**src/rtl/wb_arb_pkg.sv**
```systemverilog
// Shared types and helpers for the Wishbone round-robin arbiter: FSM state
// encoding, index-width helper and the round-robin search function.
package wb_arb_pkg;

  typedef enum logic {
    ARB_IDLE = 1'b0,
    ARB_BUSY = 1'b1
  } arb_state_e;

  localparam int MAX_MASTERS = 8;
  localparam int MAX_IDX_W   = 3;

  function automatic int idx_width(input int n);
    return (n > 1) ? $clog2(n) : 1;
  endfunction

  // Rotate the request vector so the master after 'last' sits at bit 0,
  // take the lowest set bit, then rotate the position back to a master index.
  function automatic logic [MAX_IDX_W-1:0] next_grant(
    input logic [MAX_MASTERS-1:0] req,
    input logic [MAX_IDX_W-1:0]   last,
    input int                     n
  );
    logic [MAX_MASTERS-1:0] rot;
    int start;
    int k;
    start = (int'(last) + 1) % n;
    rot   = '0;
    for (int i = 0; i < MAX_MASTERS; i++) begin
      if (i < n) rot[i] = req[(start + i) % n];
    end
    k = 0;
    for (int i = MAX_MASTERS - 1; i >= 0; i--) begin
      if (rot[i]) k = i;
    end
    return MAX_IDX_W'((start + k) % n);
  endfunction

endpackage

```
**src/rtl/wb_arb_rr_pick.sv**
```systemverilog
// Combinational round-robin picker: one-hot winner and its index among the
// current requesters, searching from the master after 'last'.
import wb_arb_pkg::*;

module wb_arb_rr_pick #(
  parameter int  N  = 4,
  localparam int IW = idx_width(N)
) (
  input  logic [N-1:0]  req,
  input  logic [IW-1:0] last,
  output logic [N-1:0]  win_oh,
  output logic [IW-1:0] win_idx,
  output logic          any_req
);

  logic [MAX_MASTERS-1:0] req_ext;
  logic [MAX_IDX_W-1:0]   last_ext;
  logic [MAX_IDX_W-1:0]   idx_ext;

  always_comb begin
    req_ext           = '0;
    req_ext[N-1:0]    = req;
    last_ext          = '0;
    last_ext[IW-1:0]  = last;
    idx_ext           = next_grant(req_ext, last_ext, N);
    win_idx           = idx_ext[IW-1:0];
    any_req           = |req;
    win_oh            = '0;
    if (any_req) win_oh[win_idx] = 1'b1;
  end

endmodule

```
**src/rtl/wb_rr_arbiter.sv**
```systemverilog
// Round-robin arbiter sharing one Wishbone slave among NUM_MASTERS masters;
// grant is held for a whole master cycle. Optional stall timeout: WB_ARB_TIMEOUT_EN.
import wb_arb_pkg::*;

module wb_rr_arbiter #(
  parameter int NUM_MASTERS    = 4,
  parameter int ADDR_WIDTH     = 32,
  parameter int DATA_WIDTH     = 32,
  parameter int TIMEOUT_CYCLES = 255
) (
  input  logic                            HCLK,
  input  logic                            HRESETn,
  input  logic [NUM_MASTERS-1:0]          m_cyc,
  input  logic [NUM_MASTERS-1:0]          m_stb,
  input  logic [NUM_MASTERS-1:0]          m_we,
  input  logic [NUM_MASTERS*ADDR_WIDTH-1:0] m_adr,
  input  logic [NUM_MASTERS*DATA_WIDTH-1:0] m_dat_w,
  output logic [DATA_WIDTH-1:0]           m_dat_r,
  output logic [NUM_MASTERS-1:0]          m_ack,
  output logic [NUM_MASTERS-1:0]          m_err,
  output logic                            s_cyc,
  output logic                            s_stb,
  output logic                            s_we,
  output logic [ADDR_WIDTH-1:0]           s_adr,
  output logic [DATA_WIDTH-1:0]           s_dat_w,
  input  logic [DATA_WIDTH-1:0]           s_dat_r,
  input  logic                            s_ack,
  output logic [NUM_MASTERS-1:0]          grant
);

  localparam int IW = idx_width(NUM_MASTERS);

  if (NUM_MASTERS < 2 || NUM_MASTERS > MAX_MASTERS ||
      TIMEOUT_CYCLES < 1 || TIMEOUT_CYCLES > 65535) begin : g_param_check
    $error("wb_rr_arbiter: NUM_MASTERS must be 2..8 and TIMEOUT_CYCLES 1..65535");
  end

  arb_state_e             state, state_nx;
  logic [IW-1:0]          last;
  logic [NUM_MASTERS-1:0] win_oh;
  logic [IW-1:0]          win_idx;
  logic                   any_req;
  logic                   busy;
  logic                   to_hit;

  wb_arb_rr_pick #(.N(NUM_MASTERS)) u_pick (
    .req     (m_cyc),
    .last    (last),
    .win_oh  (win_oh),
    .win_idx (win_idx),
    .any_req (any_req)
  );

  // 'last' doubles as the granted index while BUSY.
  // NOTE: clocked state uses non-blocking assignments so every register samples pre-edge values.
  always_ff @(posedge HCLK or negedge HRESETn) begin
    if (!HRESETn) begin
      state <= ARB_IDLE;
      grant <= '0;
      last  <= IW'(NUM_MASTERS - 1);
    end else begin
      state <= state_nx;
      if (state == ARB_IDLE && any_req) begin
        grant <= win_oh;
        last  <= win_idx;
      end else if (state_nx == ARB_IDLE) begin
        grant <= '0;
      end
    end
  end

  always_comb begin
    state_nx = state;
    case (state)
      ARB_IDLE: if (any_req) state_nx = ARB_BUSY;
      ARB_BUSY: if (!m_cyc[last] || to_hit) state_nx = ARB_IDLE;
      default:  state_nx = ARB_IDLE;
    endcase
  end

  // NOTE: every output gets a default before the conditional muxing, so no latches are inferred.
  always_comb begin
    busy    = (state == ARB_BUSY);
    s_cyc   = 1'b0;
    s_stb   = 1'b0;
    s_we    = 1'b0;
    s_adr   = '0;
    s_dat_w = '0;
    m_ack   = '0;
    m_err   = '0;
    if (busy) begin
      s_cyc        = m_cyc[last] & ~to_hit;
      s_stb        = m_stb[last] & ~to_hit;
      s_we         = m_we[last];
      s_adr        = m_adr[last*ADDR_WIDTH +: ADDR_WIDTH];
      s_dat_w      = m_dat_w[last*DATA_WIDTH +: DATA_WIDTH];
      m_ack[last]  = s_ack & m_stb[last] & ~to_hit;
      m_err[last]  = to_hit;
    end
  end

  assign m_dat_r = s_dat_r;

`ifdef WB_ARB_TIMEOUT_EN
  localparam int TO_BITS = $clog2(TIMEOUT_CYCLES + 1);
  localparam int TO_W    = (TO_BITS < 8) ? 8 : TO_BITS;

  logic [TO_W-1:0] to_cnt;
  logic            stalled;

  // Raw m_stb is used so the forced-low s_stb in the error cycle cannot feed back.
  assign stalled = (state == ARB_BUSY) & m_stb[last] & ~s_ack;
  assign to_hit  = stalled & (to_cnt == TO_W'(TIMEOUT_CYCLES - 1));

  always_ff @(posedge HCLK or negedge HRESETn) begin
    if (!HRESETn) begin
      to_cnt <= '0;
    end else if (state != ARB_BUSY || state_nx != ARB_BUSY || s_ack) begin
      to_cnt <= '0;
    end else if (stalled) begin
      to_cnt <= to_cnt + TO_W'(1);
    end
  end
`else
  assign to_hit = 1'b0;
`endif

endmodule

```
**config.mk**
```make
export PLATFORM = asap7
export DESIGN_NAME = wb_rr_arbiter
export DESIGN_NICKNAME = d
export VERILOG_FILES = /design/src/rtl/wb_arb_pkg.sv /design/src/rtl/wb_arb_rr_pick.sv /design/src/rtl/wb_rr_arbiter.sv
export SDC_FILE = /design/constraint.sdc
export NUM_CORES = 1
export LEC_CHECK = 0
export ABC_AREA = 1
export BUFFER_PORTS_ARGS = -buffer_cell BUFx2_ASAP7_75t_R
export CORE_AREA = 0.5 0.5 13.8 14
export CORNER = WC
export DETAILED_ROUTE_END_ITERATION = 8
export DIE_AREA = 0 0 14.3 14.5
export PLACE_DENSITY = 0.62
export SKIP_LAST_GASP = 1
export SLEW_MARGIN = 15
export SYNTH_ARGS = -nofsm -noshare
export SYNTH_HDL_FRONTEND = slang
export SYNTH_SLANG_ARGS = --single-unit
```
**constraint.sdc**
```tcl
# times in ps, capacitances in fF
create_clock -name HCLK -period 1441 [get_ports HCLK]
set_input_delay 360.25 -clock HCLK [delete_from_list [all_inputs] [get_ports HCLK]]
set_output_delay 360.25 -clock HCLK [all_outputs]
set_load 5 [all_outputs]
```
### Yosys cells after proc, flatten, opt, wreduce, memory -nomap -nowiden

Index checks and enable logic that the tools add are counted.
Widths: inputs -> output; s select.

| storage, ports and cells | value |
|---|---|
| word-level logic and storage cells | 73 |
| register bits after elaboration | 7 |
| output and inout port bits | 111 |

| cells by class | value |
|---|---|
| bitwise gates (word level) | 8 |
| add/sub/neg operators | 5 |
| $lt $le $gt $ge | 8 |
| eq/ne operators | 1 |
| reductions and logical operators | 8 |
| multiplexer cells | 38 |
| shift operators | 2 |

Operator list:

| operator | count |
|---|---|
| $shiftx 128x8->32 | 2 |
| $mux 32 | 2 |
| $lt 3x5->1 const B | 4 |
| $mux 1 | 18 |
| $mux 4 | 4 |
| $bmux 1 s3 | 4 |
| $add 3x3->4 const B | 2 |
| $mux 2 | 4 |
| $reduce_or 2->1 | 4 |
| $bmux 1 s2 | 3 |
| $lt 2x3->1 const B | 2 |
| $and 1x1->1 | 5 |
| $add 3x2->4 const B | 1 |
| $and 4x4->4 | 1 |
| $demux 1 s2 | 2 |
| $ge 2x1->1 const B | 2 |
| $reduce_or 4->1 | 1 |
| $logic_and 1x1->1 | 3 |
| $add 2x1->2 const B | 1 |
| $add 2x2->2 | 1 |
| $ne 2x1->1 const B | 1 |
| $pmux 1 s2 | 1 |
| $and 1x1->1 const A | 1 |
| $not 1->1 | 1 |

### Longest topological paths before layout

Gate-level depths: netlist of run 1.

| depth | value |
|---|---|
| depth after elaboration | 20 |
| gate-level depth with buffers | 11 |

### Modules after synthesis

From an unflattened synthesis of run 1, not the netlist that was laid out.

| unflattened totals | value |
|---|---|
| cells, all modules | 399 |
| area, all modules | 50.170 µm² |

Modules (own cells, without submodules):

| module | area an instance (µm²) | times used | sequential area each (µm²) | cells an instance |
|---|---|---|---|---|
| wb_rr_arbiter | 42.486 | 1 | 2.654 | 328 |
| wb_arb_rr_pick | 7.684 | 1 | 0.000 | 71 |

### Worst setup path after synthesis of run 1

No wires, ideal clock.

| path | value |
|---|---|
| path type | input to output |
| from | input port m_stb[3] |
| to | output port m_ack[0] |
| path slack | 539.1 ps |
| cell stages on the path | 4 |
| buffers on the path | 1 |
| data arrival time | 541.6 ps |
| path through | AO22x1 > OA21x2 > BUFx2 > AND3x1 |

| between the ends | value |
|---|---|
| longest elaborated chain between the ends | 5 |

RTL lines:

| element | line | source |
|---|---|---|
| start: declaration | wb_rr_arbiter.sv:14 | `input logic [NUM_MASTERS-1:0] m_stb,` |
| $bmux 1 s2 | wb_rr_arbiter.sv:97 | `m_ack[last] = s_ack & m_stb[last] & ~to_hit;` |
| $mux 1 (implied by the code) | wb_rr_arbiter.sv:97 |  |
| $and 1x1->1 | wb_rr_arbiter.sv:97 |  |
| $and 4x4->4 (no source line) | -- |  |
| $mux 4 | wb_rr_arbiter.sv:91 | `if (busy) begin` |
| end: declaration | wb_rr_arbiter.sv:19 | `output logic [NUM_MASTERS-1:0] m_ack,` |

No other way between the ends. The select of a mux whose other input is x is not followed.

### Final worst setup path of run 1

| path | value |
|---|---|
| from | register last[0] |
| to | output port s_adr[3] |

| between the ends | value |
|---|---|
| longest elaborated chain between the ends | 2 |

RTL lines:

| element | line | source |
|---|---|---|
| start: declaration | wb_rr_arbiter.sv:39 | `logic [IW-1:0] last;` |
| start signal: assignment | wb_rr_arbiter.sv:60 | `last <= IW'(NUM_MASTERS - 1);` |
| start signal: assignment | wb_rr_arbiter.sv:65 | `last <= win_idx;` |
| $shiftx 128x8->32 | wb_rr_arbiter.sv:95 | `s_adr = m_adr[last*ADDR_WIDTH +: ADDR_WIDTH];` |
| $mux 32 | wb_rr_arbiter.sv:91 |  |
| end: declaration | wb_rr_arbiter.sv:24 | `output logic [ADDR_WIDTH-1:0] s_adr,` |

No other way between the ends.

==> results, run 1 <==
- Summed over all layers, the global routing overflow is 0.
- The first detailed-routing pass took 3 iterations.
- The ratio of routed vias to standard cells is 7.049.
- Final hold analysis gives a worst-case slack of 106.9 ps.
- STA classifies the critical path endpoint as a primary output.
- The power share of the combinational group is 94.3%.
- Subtracting the final worst setup slack from the clock period gives 1029 ps.
- Setup repair after global routing left no endpoint under its margin.
- The synthesized netlist devotes 0% of its cell area to adder and majority cells.
- The later pin in the worst-skew pair is clocked with a latency of 65 ps.
- The global-route wire length before repair is 2586 um.
- The signal on the critical path passes through BUFx4f -> BUFx3 -> AND2x2 -> BUFx2 -> AO22x1 -> OA21x2 -> BUFx2.
- The register area share after synthesis is 6.528%.
- In this run the standard cell core region covers around 180 sq um.
- Once placement finished, the instance area stood at 63.60 sq um.
- In this run the tightest slew margin relative to its limit is 23.43%.
- Dividing the detail-routed wire length by the instance count gives 2.370 um.
- For this run, the number of standard cells in the final layout without fillers is 754.
- The placer congestion estimate is roughly 0.6.
- The buffers plus inverters on the worst setup path is 4.
- Summed over all nets, wire length on M4 after detailed routing comes to 256 um.
- The number of routed nets with antenna violations is 0.
- The final critical path takes up between 70% and 80% of the cycle.
- At the pin with the least slew margin, the transition time is 245.0 ps.
- The detailed router put a total of 641 um of wire on M2.
- The overall die area is 207.4 sq um.
- The via count of the first global-routing pass came to 4848.
- The internal portion of the total power is 0.0001100 W.
- The launch instance of the worst register-to-register path is last[0].
- The maximum number of pins on one net before global-route repair is 68.
- In this run the most critical hold path is launched from grant[0].
- The clock input transition at the sequential cells of the worst setup and hold paths is between 15 and 20 ps.
- The peak supply drop is between 0.8 and 0.9 mV.
- The root buffer cell is BUFx4_ASAP7_75t_R.
- The synthesis warning total is 1.
- The worst endpoint data arrival time is 668 ps.
- The area overhead of the layout relative to synthesis is 59.18%.
- The power density of the placed cells is 3868 nW/um^2.
- The number of cells on the worst reg-to-reg path is 10.
- The synthesized area is 40.65 sq um.
- From bottom edge to top edge, the die measures 14.50 um.
- The share of power burned in the clock network is 2.1%.
- The floorplan has 49 rows.
- In this run the horizontal extent of the chip is 14.30 um.
- In this run the mean area of a mapped cell was 0.1114 sq um.
- The total number of vias is 5315.
- On the worst path, the slowest cell contributes a delay of approximately 120 ps.
- The worst setup path is launched from a flip-flop.
- The core utilization of the finished layout is between 30% and 40%.
- During placement, the flow inserted port buffers numbering between 300 and 400.
- The total detailed-routing wirelength is 1787 um.
- The maximum achievable frequency is between 0.9 and 1 GHz.
- The simple-gate area share of the yosys netlist is a little over a tenth.
- The cell at the slowest stage of the critical path is BUFx2_ASAP7_75t_R.
- Synthesis inferred 7 register bits.
- The number of buffers added for setup after CTS is 0.
- The routed length on M3 is 698 um.
- After detailed routing, the number of remaining DRC violations is 0.
- The final layout contains 960 nets.
- Summed over all failing endpoints, the final setup total negative slack is 0 ps.
- After clock tree synthesis, the flow added hold-fix buffers numbering 0.
- Global routing consumed, over all layers together, 9.720% of the routing resources.
- The total count of hold-check failures in the final report is 0.
- The analysis attributes to net switching a power of 0.0001395 W.
- Net switching is 55.75% of the power.
- The count of cell types in the netlist is 25.
- In this run the critical register-to-register path is captured at last[0].
- The leakage power of the design is 720.7 nW.
- For hold timing, the worst endpoint is grant[0].
- The final max-slew violation count is 0.
- The largest family of logic cells by synthesized area is compound AO/OA/AOI/OAI gates.
- The class of the most critical setup path is reg -> out.
- Once the clock tree was built, the resizer swapped 0 gates to a different size.
- No sink is reached through more buffers than the 2 on the longest clock path.
- The H-tree depth reported by CTS is 1.
- The post-placement cell count is 746.
- Along the worst hold path, the cell count comes to 3.
- The number of design-rule violations left by the first detailed-router iteration is 95.
- The run finished with clean final reports.
- 414 I/O pins were placed.
- Of the total power, registers draw 3.7%.
- Summed over all nets, the half-perimeter wirelength after detailed placement is 1417 um.
- Setup violations remaining at the end of the flow were counted as 0.
- The min-delay analysis places its worst path in the category reg -> reg.
- The cell repeated most along the worst path is BUFx2_ASAP7_75t_R.
- The post-route netlist has 67.53% of its cells at a drive strength greater than 1.
- The TritonCTS buffer count is 3.
- Summing the areas of all xor and xnor instances in the mapped netlist gives 1.614% of the synthesized area.
- Max-cap violations in this run came to 0.
- The reg-to-reg setup timing slack is 888 ps.
- The final instance area is 64.71 sq um.
- The critical path's top delay family is buffers and inverters.
- The maximum clock skew at final layout is 1.970 ps.
- The synthesized netlist cell count is about 370.
- Once the floorplan was initialized, standard cells occupied 23.22% of the core.
- Along the worst path, the maximum fanout reaches 35.
- 0 antenna diodes ended up in the layout.
- TritonCTS built the clock tree.
- The worst path required time is 1081 ps.
- The share of the synthesized area in compound gates (AO/OA/AOI/OAI) is between 60% and 70%.
- The number of clock sinks is 7.
==> cells in the final DEF (no fill, tap or decap), drive strengths merged <==
cell type | synthesis | final
AOI21 | 5 | 5
NOR2 | 13 | 13
AND3 | 4 | 4
AND2 | 6 | 6
AO22 | 132 | 132
BUF | 76 | 358
TIEHI | 1 | 7
AO21 | 1 | 1
XNOR2 | 1 | 1
XOR2 | 3 | 3
OA21 | 68 | 68
NAND3 | 3 | 3
DFFASRHQN | 7 | 7
INV | 13 | 13
OR3 | 1 | 1
OAI21 | 13 | 13
TIELO | 1 | 4
NAND2 | 17 | 17
==> power by group through the flow <==
stage          Combinational [W]  Sequential, W    Clock, W
4_1_cts                 0.000233      0.0000108  0.00000514
3_5_place_dp            0.000232      0.0000109           0
2_1_floorplan           0.000190     0.00000769           0
6_report                0.000236     0.00000923  0.00000515
3_3_place_gp            0.000232      0.0000109           0
5_1_grt                 0.000245     0.00000935  0.00000536
==> per-layer routing <==
metal	global-route usage [%]	up-vias	part of all wire, %
M7	0	-	0
M6	1.253	8	1.2
M5	4.203	32	9.4
M4	3.965	247	14
M3	16.20	532	39
M2	22.83	2565	36
M1	-	1931	-
==> metrics by stage <==
step	setup slack (ps)	power (W)
final	412.3	0.0002503
after floorplan	539.1	0.0001980
after detailed placement	472.2	0.0002427
after CTS	402.6	0.0002487
after global placement	476.8	0.0002432
after global routing	391.2	0.0002598
==> cell families (layout without fill, tap and decap cells) <==
logic type,Yosys count,in the layout
compound gates,219,219
buf+inv,89,371
simple gates,44,44
other cells,2,11
xor+xnor,4,4
flops,7,7
==> registers in the layout (all words and copies together) (netlist names) <==
| signal | cells |
|---|---|
| grant | 4 |
| last | 2 |
| busy | 1 |
==> worst reg2reg max path, delay by kind of cell (launching register included) <==
family	cells	stage delay, ps
flops	1	123
buf+inv	4	149
compound gates	3	103
simple gates	2	79
xor+xnor	1	72
==> how the worst max path moves through the flow <==
stage,startpoint,end,slack (ps),cells past startpoint
3_5_place_dp,last[0],s_dat_w[26],472,5
4_1_cts,last[0],s_dat_w[26],403,5
3_3_place_gp,last[0],s_dat_w[26],477,5
6_report,last[0],s_adr[3],412,7
2_1_floorplan,m_stb[3],m_ack[0],539,4
5_1_grt,last[0],s_dat_w[26],391,7
==> Yosys cell counts, drive strengths merged <==
cell / instances / area share (%)
NOR2: 13 / 3.1
OR3: 1 / 0.22
OA21: 68 / 17
AO22: 132 / 43
AOI21: 5 / 1.4
AO21: 1 / 0.22
BUF: 76 / 14
XOR2: 3 / 1.2
TIEHI: 1 / 0.11
OAI21: 13 / 3.7
AND2: 6 / 1.3
TIELO: 1 / 0.11
NAND3: 3 / 1.2
NAND2: 17 / 3.9
XNOR2: 1 / 0.39
INV: 13 / 1.5
AND3: 4 / 0.86
DFFASRHQN: 7 / 6.5
==> cell type report <==
type                       instances  area, sq um
fill                             875        110.3
clock buffer                       4       0.3791
tap                               98        2.858
inverter                          13       0.6561
multi-input combinational        267        31.41
tie                               11       0.4811
sequential                         7        2.654
timing repair buffer             354        26.27
Note: power is estimated with default switching activity, not from simulation.
==> run 2, diff against run 1 <==
--- a/config.mk
+++ b/config.mk
@@ -7,11 +7,11 @@
 export LEC_CHECK = 0
 export ABC_AREA = 1
 export BUFFER_PORTS_ARGS = -buffer_cell BUFx2_ASAP7_75t_R
-export CORE_AREA = 0.5 0.5 13.8 14
+export CORE_AREA = 0.5 0.5 13.7 13.9
 export CORNER = WC
 export DETAILED_ROUTE_END_ITERATION = 8
-export DIE_AREA = 0 0 14.3 14.5
-export PLACE_DENSITY = 0.62
+export DIE_AREA = 0 0 14.2 14.4
+export PLACE_DENSITY = 0.65
 export SKIP_LAST_GASP = 1
 export SLEW_MARGIN = 15
 export SYNTH_ARGS = -nofsm -noshare
==> constraint.sdc (replaced) <==
# times in ps, capacitances in fF
create_clock -name HCLK -period 855 [get_ports HCLK]
set_input_delay 213.75 -clock HCLK [delete_from_list [all_inputs] [get_ports HCLK]]
set_output_delay 213.75 -clock HCLK [all_outputs]
set_load 5 [all_outputs]
==> run 2 against run 1 <==
- sequential power up 64%
- sequential share of layout area hardly changed
- total power grew 67%
- clock skew is 0.61 ps lower
- count of clock-buffer cells in the layout unchanged
- global-route usage is 0.060 points lower
- wire length rose by 0.84%
- die area is 1.4% lower
- combinational power is 67% higher
- register-to-register slack worse by 570 ps
- hold slack gained 2.1 ps
==> results, run 2 (synthesized netlist as in run 1, its figures left out) <==
- The buffer levels on the longest clock path is 2 (unchanged).
- The length of routed wiring on M2 is 564 um (-12%).
- The number of routed nets with antenna violations is 0 (unchanged).
- The worst setup path is captured at a primary output.
- The number of standard-cell rows in the floorplan came to 49 (unchanged).
- The area overhead of the layout relative to synthesis is 58.18%.
- The peak supply drop is 1.577 mV (+89%).
- The total M4 wirelength after detailed routing is 315 um (+23%).
- The leakage power of the design is 712.0 nW (-1.2%).
- The die extent in x is 14.20 um (-0.70%).
- The insertion delay to the later sink of the worst-skew pair is 65 ps (about the same).
- In this run the most critical hold path is launched from grant[2].
- The number of design-rule violations left by the first detailed-router iteration is 101 (+6.3%).
- The number of clock sinks is 7 (unchanged).
- The number of diodes added for antenna fixing came to 0 (unchanged).
- The power density of the placed cells is 6498 nW/um^2 (+68%).
- The TritonCTS buffer count is 3 (unchanged).
- The via count of the first global-routing pass is 4813 (-0.72%).
- The number of gates resized after cts came to 0 (unchanged).
- The ratio of routed vias to standard cells is 6.940 (-1.5%).
- The total number of vias is 5233 (-1.5%).
- The final max-slew violation count is 0 (unchanged).
- The global-route wire length before repair came to 2521 um (-2.5%).
- The class of the most critical setup path is reg -> out.
- The overall die area is 204.5 sq um (-1.4%).
- The maximum achievable frequency is 1.274 GHz.
- The worst slew margin relative to its limit was 28.77% (+5.3 points).
- The critical path's top delay family is buffers and inverters.
- The number of buffers added for setup after CTS is 0 (unchanged).
- Leaving out fill and tap cells, the most frequent cells in the layout are 353 x BUFx2_ASAP7_75t_R, 132 x AO22x1_ASAP7_75t_R, 68 x OA21x2_ASAP7_75t_R.
- The I/O pin count was 414 (unchanged).
- The final count of negative-setup-slack endpoints is 0 (unchanged).
- Ranked by flip-flop count, first place goes to grant.
- The total global routing track utilization is 9.660% (-0.060 points).
- The buffers plus inverters on the worst setup path is 3 (-1).
- The total negative setup slack came to 0 ps (unchanged).
- The signal on the critical path passes through BUFx2 -> NOR2x1 -> BUFx2 -> AO22x1 -> OA21x2 -> AND3x1 -> BUFx2.
- The final hold slack is 109.0 ps (+2.120 ps).
- The cell at the slowest stage of the critical path is DFFASRHQNx1_ASAP7_75t_R.
- The root buffer cell is BUFx4_ASAP7_75t_R.
- The placer congestion estimate is 0.6209 (+4.3%).
- The critical path launch point is last[0].
- The H-tree depth reported by CTS came to 1 (unchanged).
- The min-delay analysis places its worst path in the category reg -> reg.
- The clock input transition at the sequential cells of the worst setup and hold paths is 19 ps (about the same).
- The cell repeated most along the worst path is BUFx2_ASAP7_75t_R.
- Setup repair after global routing left no endpoint under its margin.
- The maximum clock skew at final layout is 1.360 ps (-0.6102 ps).
- The slew of the pin with the lowest slew margin was 227.9 ps (-17.10 ps).
- The final critical path time including I/O delays and setup is 785.2 ps.
- The max-cap violation count is 0 (unchanged).
- The worst path required time is 641 ps (-440 ps).
- The maximum number of pins on one net before global-route repair is 60 (-12%).
- The starting density of the core is 23.41% (+0.19 points).
- The post-detailed-route DRC marker count was 0 (unchanged).
- The routed length on M3 is 699 um (+0.14%).
- The worst endpoint data arrival time is 571 ps (-97 ps).
- The fraction of layout instances using a drive strength above 1 is 67.53% (unchanged).
- TritonCTS built the clock tree.
- The flow ran to the end, and the final reports show no timing, DRC or antenna violations.
- The worst setup path is launched from a flip-flop.
- The number of buffer cells added on primary ports was 345 (unchanged).
- The total count of hold-check failures in the final report is 0 (unchanged).
- The post-DP HPWL came to 1451 um (+2.4%).
- The placeable core region is 173.6 sq um (-0.82%).
- The launch instance of the worst register-to-register path is last[0].
- The number of flip-flops in the largest register came to 4 (unchanged).
- The remaining global-route overflow is 0 (unchanged).
- The longest individual stage delay on the worst path is 108 ps (-12 ps).
- The number of detailed-route iterations in the first pass is 3 (unchanged).
- The number of hold-repair buffers added at the cts stage was 0 (unchanged).
- The total detailed-routing wirelength is 1802 um (+0.84%).
- The net count of the finished layout is 960 (unchanged).
- The routed wirelength normalized by instance count came to 2.390 um (+0.84%).
- The maximum fanout along the worst path is 31 (-11%).
- The die extent in y is 14.40 um (-0.69%).
- The commonest non-fill, non-tap cell in the layout is BUFx2_ASAP7_75t_R.
- The final critical-path share of the clock period is 91.83%.
-- run 2: cell types whose count changed in the layout (fill, tap and decap cells not counted) --
cell                 previous run  this run
BUFx12f_ASAP7_75t_R             2         0
BUFx3_ASAP7_75t_R               3         1
BUFx4f_ASAP7_75t_R              1         0
BUFx2_ASAP7_75t_R             349       353
BUFx5_ASAP7_75t_R               0         1
-- run 2: power breakdown --
part	total, W	internal [W]	switching [W]
Clock	0.00000849	0.00000578	0.00000271
Sequential	0.0000151	0.0000116	0.00000349
Combinational	0.000394	0.000165	0.000229
Total	0.000418	0.000182	0.000235
-- run 2: path summary, 6_finish.rpt --
path,to,slack [ps],depth (start not counted)
worst min register to register,grant[2],109,3
max in group asynchronous,last[0],669,1
min in group asynchronous,grant[1],147,1
worst min-delay path,grant[2],109,3
worst max register to register,last[0],321,9
worst max-delay path,m_ack[0],70,7
-- run 2: layout make-up --
cell class                      instances  area, sq um
Clock buffer                            4       0.3791
Fill cell                             941        109.3
Inverter                               13       0.6561
Multi-Input combinational cell        267        31.41
Sequential cell                         7        2.654
Tap cell                               98        2.858
Tie cell                               11       0.4811
Timing Repair Buffer                  354        25.86
-- run 2: per-layer routing --
layer | track usage (%) | vias up | part of all wire [%]
M6 | 1.120 | 4 | 1.0
M7 | 0 | - | 0
M1 | - | 1931 | -
M2 | 20.84 | 2503 | 31
M4 | 4.479 | 248 | 17
M3 | 16.52 | 519 | 39
M5 | 5.424 | 28 | 11
-- run 2: through the flow --
stage	total power, W	setup slack [ps]	instance area [sq um]	utilization (%)	std cells
after CTS	0.0004186	67.85	64.30	37.04	754
after global routing	0.0004334	47.74	64.30	37.04	754
after detailed placement	0.0004088	141.0	63.92	36.82	750
final	0.0004178	69.83	64.30	37.04	754
after global placement	0.0004092	147.7	63.92	36.82	750
after floorplan	0.0003333	246.1	41.04	-	374
-- run 2: tightest hold or removal path: stages, from the launching register on --
cell	delay, ps
DFFASRHQNx1_ASAP7_75t_R	77
INVx1_ASAP7_75t_R	19
NAND2x1_ASAP7_75t_R	21
OAI21x1_ASAP7_75t_R	13
==> run 3, diff against run 2 <==
--- a/config.mk
+++ b/config.mk
@@ -11,9 +11,12 @@
 export CORNER = WC
 export DETAILED_ROUTE_END_ITERATION = 8
 export DIE_AREA = 0 0 14.2 14.4
-export PLACE_DENSITY = 0.65
+export PLACE_DENSITY = 0.71
 export SKIP_LAST_GASP = 1
 export SLEW_MARGIN = 15
 export SYNTH_ARGS = -nofsm -noshare
 export SYNTH_HDL_FRONTEND = slang
+export SYNTH_HIERARCHICAL = 1
+export SYNTH_MINIMUM_KEEP_SIZE = 0
 export SYNTH_SLANG_ARGS = --single-unit
+export TNS_END_PERCENT = 5
==> constraint.sdc (replaced) <==
# times in ps, capacitances in fF
create_clock -name HCLK -period 855 [get_ports HCLK]
set_input_delay 213.75 -clock HCLK [delete_from_list [all_inputs] [get_ports HCLK]]
set_output_delay 213.75 -clock HCLK [all_outputs]
set_load 2 [all_outputs]
==> run 3 against run 2 <==
- clock power is 2% lower
- cell count rose by 5.3%
- critical path type unchanged
- global-route usage is 0.18 points lower
- core utilization up 4.2 points
- largest power group unchanged
- combinational power increased by 5.3%
- critical endpoint is now s_dat_w[6]
- synthesized cell count up 9.3%
- via count grew 7.1%
- flip-flop and latch count did not move
==> results, run 3 <==
- The number of buffers added for setup after CTS is 0 (unchanged).
- The peak supply drop came to 1.910 mV (+21%).
- Clock tree synthesis selected as its root buffer the cell BUFx4_ASAP7_75t_R.
- Counting flops per register, the top entry is grant.
- The maximum fanout along the worst path is 22 (-29%).
- The synthesized area is 50.17 sq um (+23%).
- The worst setup path is captured at a primary output.
- The placer congestion estimate was 0.5811 (-6.4%).
- The buffer levels on the longest clock path is 2 (unchanged).
- The async set or reset register ratio after synthesis is 100.0% (unchanged).
- Among all cell types in the netlist, the one instantiated most often is AOI22x1_ASAP7_75t_R.
- The routed wirelength normalized by instance count came to 2.145 um (-10%).
- The starting density of the core came to 28.90% (+5.5 points).
- The overall die area came to 204.5 sq um (unchanged).
- The number of routed nets with antenna violations is 0 (unchanged).
- The synthesis warning total is 33 (+32).
- The area occupied by registers is 2.654 sq um (unchanged).
- The power share of the combinational group is 94.1% (-0.3 points).
- The leakage power of the design was 778.8 nW (+9.4%).
- In the synthesized netlist the dominant register cell turns out to be DFFASRHQNx1_ASAP7_75t_R.
- The share of the synthesized area in compound gates (AO/OA/AOI/OAI) is 60.65% (-4.4 points).
- The net count of the finished layout is 1000 (+4.2%).
- The number of buffer cells added on primary ports is 345 (unchanged).
- The final max-slew violation count is 0 (unchanged).
- The post-DP HPWL is 1428 um (-1.6%).
- The worst endpoint data arrival time is 579 ps (+7 ps).
- The number of gates resized after cts was 0 (unchanged).
- The area of the multi-input gates was 37.14 sq um (+18%).
- The final critical path time including I/O delays and setup is 792.3 ps (+7.147 ps).
- Leaving out fill and tap cells, the most frequent cell in the layout is BUFx2_ASAP7_75t_R.
- The number of cells on the worst reg-to-reg path is 10 (+1).
- The launch instance of the worst register-to-register path is last[0].
- The area share of the largest cell type after synthesis is 37.78% (-4.8 points).
- The number of flip-flops in the largest register is 4 (unchanged).
- The flow ran to the end, and the final reports show no timing, DRC or antenna violations.
- In the layout the commonest cells are 349 x BUFx2_ASAP7_75t_R, 130 x AOI22x1_ASAP7_75t_R, 79 x AOI21x1_ASAP7_75t_R.
- By area, the combinational part of the netlist is dominated by compound AO/OA/AOI/OAI gates.
- The total number of vias is 5603 (+7.1%).
- The number of design-rule violations left by the first detailed-router iteration is 62 (-39%).
- The capturing instance or port of the critical path is s_dat_w[6].
- The clock input transition at the sequential cells of the worst setup and hold paths is 18 ps (about the same).
- The XOR/XNOR share of the synthesized area is 0.6393% (-0.97 points).
- The number of detailed-route iterations in the first pass came to 3 (unchanged).
- AOI22x1_ASAP7_75t_R takes more of the synthesized area than any other cell.
- The internal power was 0.0001810 W (-0.68%).
- The final instance area is 71.63 sq um (+11%).
- The I/O pin count is 414 (unchanged).
- The worst slew margin relative to its limit came to 28.98% (+0.21 points).
- The critical path launch point type is a flip-flop.
- The sequential share of power is 4.0% (+0.4 points).
- The area overhead of the layout relative to synthesis is 42.78%.
- After synthesis, the cell types taking the most area are AOI22x1_ASAP7_75t_R 38%, AOI21x1_ASAP7_75t_R 18%, BUFx12f_ASAP7_75t_R 7.3%, BUFx2_ASAP7_75t_R 6.5%, DFFASRHQNx1_ASAP7_75t_R 5.3%.
- The net switching share of the total power was 58.74% (+2.5 points).
- The insertion delay to the later sink of the worst-skew pair is 65 ps (about the same).
- The final count of negative-setup-slack endpoints is 0 (unchanged).
- The total count of hold-check failures in the final report is 0 (unchanged).
- The share of power burned in the clock network is 1.9% (about the same).
- The H-tree depth reported by CTS is 1 (unchanged).
- The filler cell count in the final layout is 904 (-3.9%).
- The worst path required time is 641 ps (about the same).
- The register area share after synthesis came to 5.289% (-1.2 points).
- The number of standard-cell rows in the floorplan came to 49 (unchanged).
- The ratio of routed vias to standard cells is 7.057 (+1.7%).
- The number of synthesized register bits is 7 (unchanged).
- The reg-to-reg setup timing slack is 243 ps (-79 ps).
- The number of hold-repair buffers added at the cts stage is 0 (unchanged).
- The max-cap violation count is 0 (unchanged).
- The via count of the first global-routing pass is 5342 (+11%).
- The most critical setup path has its startpoint at last[0].
- TritonCTS built the clock tree.
- The total detailed-routing wirelength came to 1703 um (-5.5%).
- The simple-gate area share of the yosys netlist was 12.73% (+2.1 points).
- The worst hold path belongs to the class reg -> reg.
- The remaining global-route overflow was 0 (unchanged).
- The adder and majority cell fraction of the synthesized area came to 0% (unchanged).
- The final critical-path share of the clock period was 92.67% (+0.84 points).
- The synthesized netlist cell count was 399 (+9.3%).
- The per-instance average area after synthesis came to 0.1257 sq um (+13%).
- The class of the most critical setup path is reg -> out.
- The net load switching power is 0.0002588 W (+10%).
- The maximum number of pins on one net before global-route repair is 43 (-28%).
- The die extent in y is 14.40 um (unchanged).
- The maximum clock skew at final layout came to 1.444 ps (+0.08453 ps).
- The placeable core region is 173.6 sq um (unchanged).
- The area of placed instances is 71.25 sq um (+11%).
- The capture instance of the worst register-to-register path is last[1].
- Setup repair after global routing left no endpoint under its margin.
- The post-detailed-route DRC marker count is 0 (unchanged).
- The number of diodes added for antenna fixing is 0 (unchanged).
- The slew of the pin with the lowest slew margin is 227.3 ps (-0.6577 ps).
- The TritonCTS buffer count was 3 (unchanged).
- The fraction of layout instances using a drive strength above 1 is 55.46% (-12 points).
- The die extent in x came to 14.20 um (unchanged).
- The power density of the placed cells is 6150 nW/um^2 (-5.4%).
- The total negative setup slack is 0 ps (unchanged).
- The total power consumption of the routed design was 0.0004406 W (+5.4%).
- The commonest cells after synthesis are 130 x AOI22x1_ASAP7_75t_R, 79 x AOI21x1_ASAP7_75t_R, 45 x BUFx2_ASAP7_75t_R.
- The total global routing track utilization is 9.485% (-0.18 points).
- The maximum achievable frequency came to 1.262 GHz (-0.90%).
- The number of clock sinks is 7 (unchanged).
- The global-route wire length before repair is 2563 um (+1.7%).
- The count of cell types in the netlist came to 30 (+20%).
==> run 3: changes by cell type in the layout (fill, tap and decap cells not counted), moves of 5 or more <==
| cell | delta |
|---|---|
| AO22x1_ASAP7_75t_R | -132 |
| AOI22x1_ASAP7_75t_R | +130 |
| AOI21x1_ASAP7_75t_R | +74 |
| OA21x2_ASAP7_75t_R | -67 |
| NAND2x1_ASAP7_75t_R | +12 |
| NOR2x1_ASAP7_75t_R | +6 |
| AND2x2_ASAP7_75t_R | -5 |
| BUFx5_ASAP7_75t_R | +5 |
==> run 3: cells by family (layout without fill, tap and decap cells) <==
group                  count (synthesis)  in the layout
AO/OA/AOI/OAI                        229            229
buffers and inverters                 97            385
AND/OR/NAND/NOR                       62             62
flip-flops                             7              7
other                                  2             11
XOR/XNOR                               2              2
==> run 3: worst min-delay path by stage <==
stage              from        to  slack [ps]  cells after the start
2_1_floorplan  grant[1]  grant[1]          79                      1
3_3_place_gp   grant[1]  grant[1]          83                      1
4_1_cts        grant[3]  grant[3]          83                      1
6_report       grant[3]  grant[3]          83                      1
3_5_place_dp   grant[3]  grant[3]          83                      1
5_1_grt        grant[2]  grant[2]          86                      1
==> run 3: layout make-up <==
| class | instances | area share, % |
|---|---|---|
| clock buffer | 4 | 0.5292 |
| timing repair buffer | 361 | 37.57 |
| multi-input combinational | 293 | 51.84 |
| tie | 11 | 0.6717 |
| tap | 98 | 3.989 |
| sequential | 7 | 3.704 |
| inverter | 20 | 1.689 |
==> run 3: power groups by stage <==
stage | sequential (W) | clock [W] | combinational (W)
final | 0.0000175 | 0.00000829 | 0.000415
after global routing | 0.0000179 | 0.00000879 | 0.000434
after CTS | 0.0000176 | 0.00000844 | 0.000415
after detailed placement | 0.0000177 | 0 | 0.000415
after global placement | 0.0000176 | 0 | 0.000413
after floorplan | 0.0000126 | 0 | 0.000364
==> run 3: routing by layer <==
metal  track usage, %  vias up  routed length [um]
M3              16.67      547                 694
M4              3.666      234                 287
M7                  0        -                   0
M2              21.55     2741                 545
M5              3.883       34                 147
M6              1.680        0                  27
M1                  -     2047                   -
==> run 3: through the flow <==
stage	hold slack (ps)	worst slack [ps]	cells	util, %
after global placement	82.62	140.3	790	41.04
after detailed placement	82.90	135.8	790	41.04
after CTS	83.06	62.78	794	41.26
after global routing	86.28	44.59	794	41.26
after floorplan	79.39	311.2	408	-
final	83.43	62.68	794	41.26
==> run 3: critical path: stages, from the launching register on <==
cell and delay (ps):
DFFASRHQNx1_ASAP7_75t_R 172, INVx8_ASAP7_75t_R 58, NOR2x2_ASAP7_75t_R 106, BUFx5_ASAP7_75t_R 84
AOI22x1_ASAP7_75t_R 24, AOI21x1_ASAP7_75t_R 22, BUFx2_ASAP7_75t_R 40
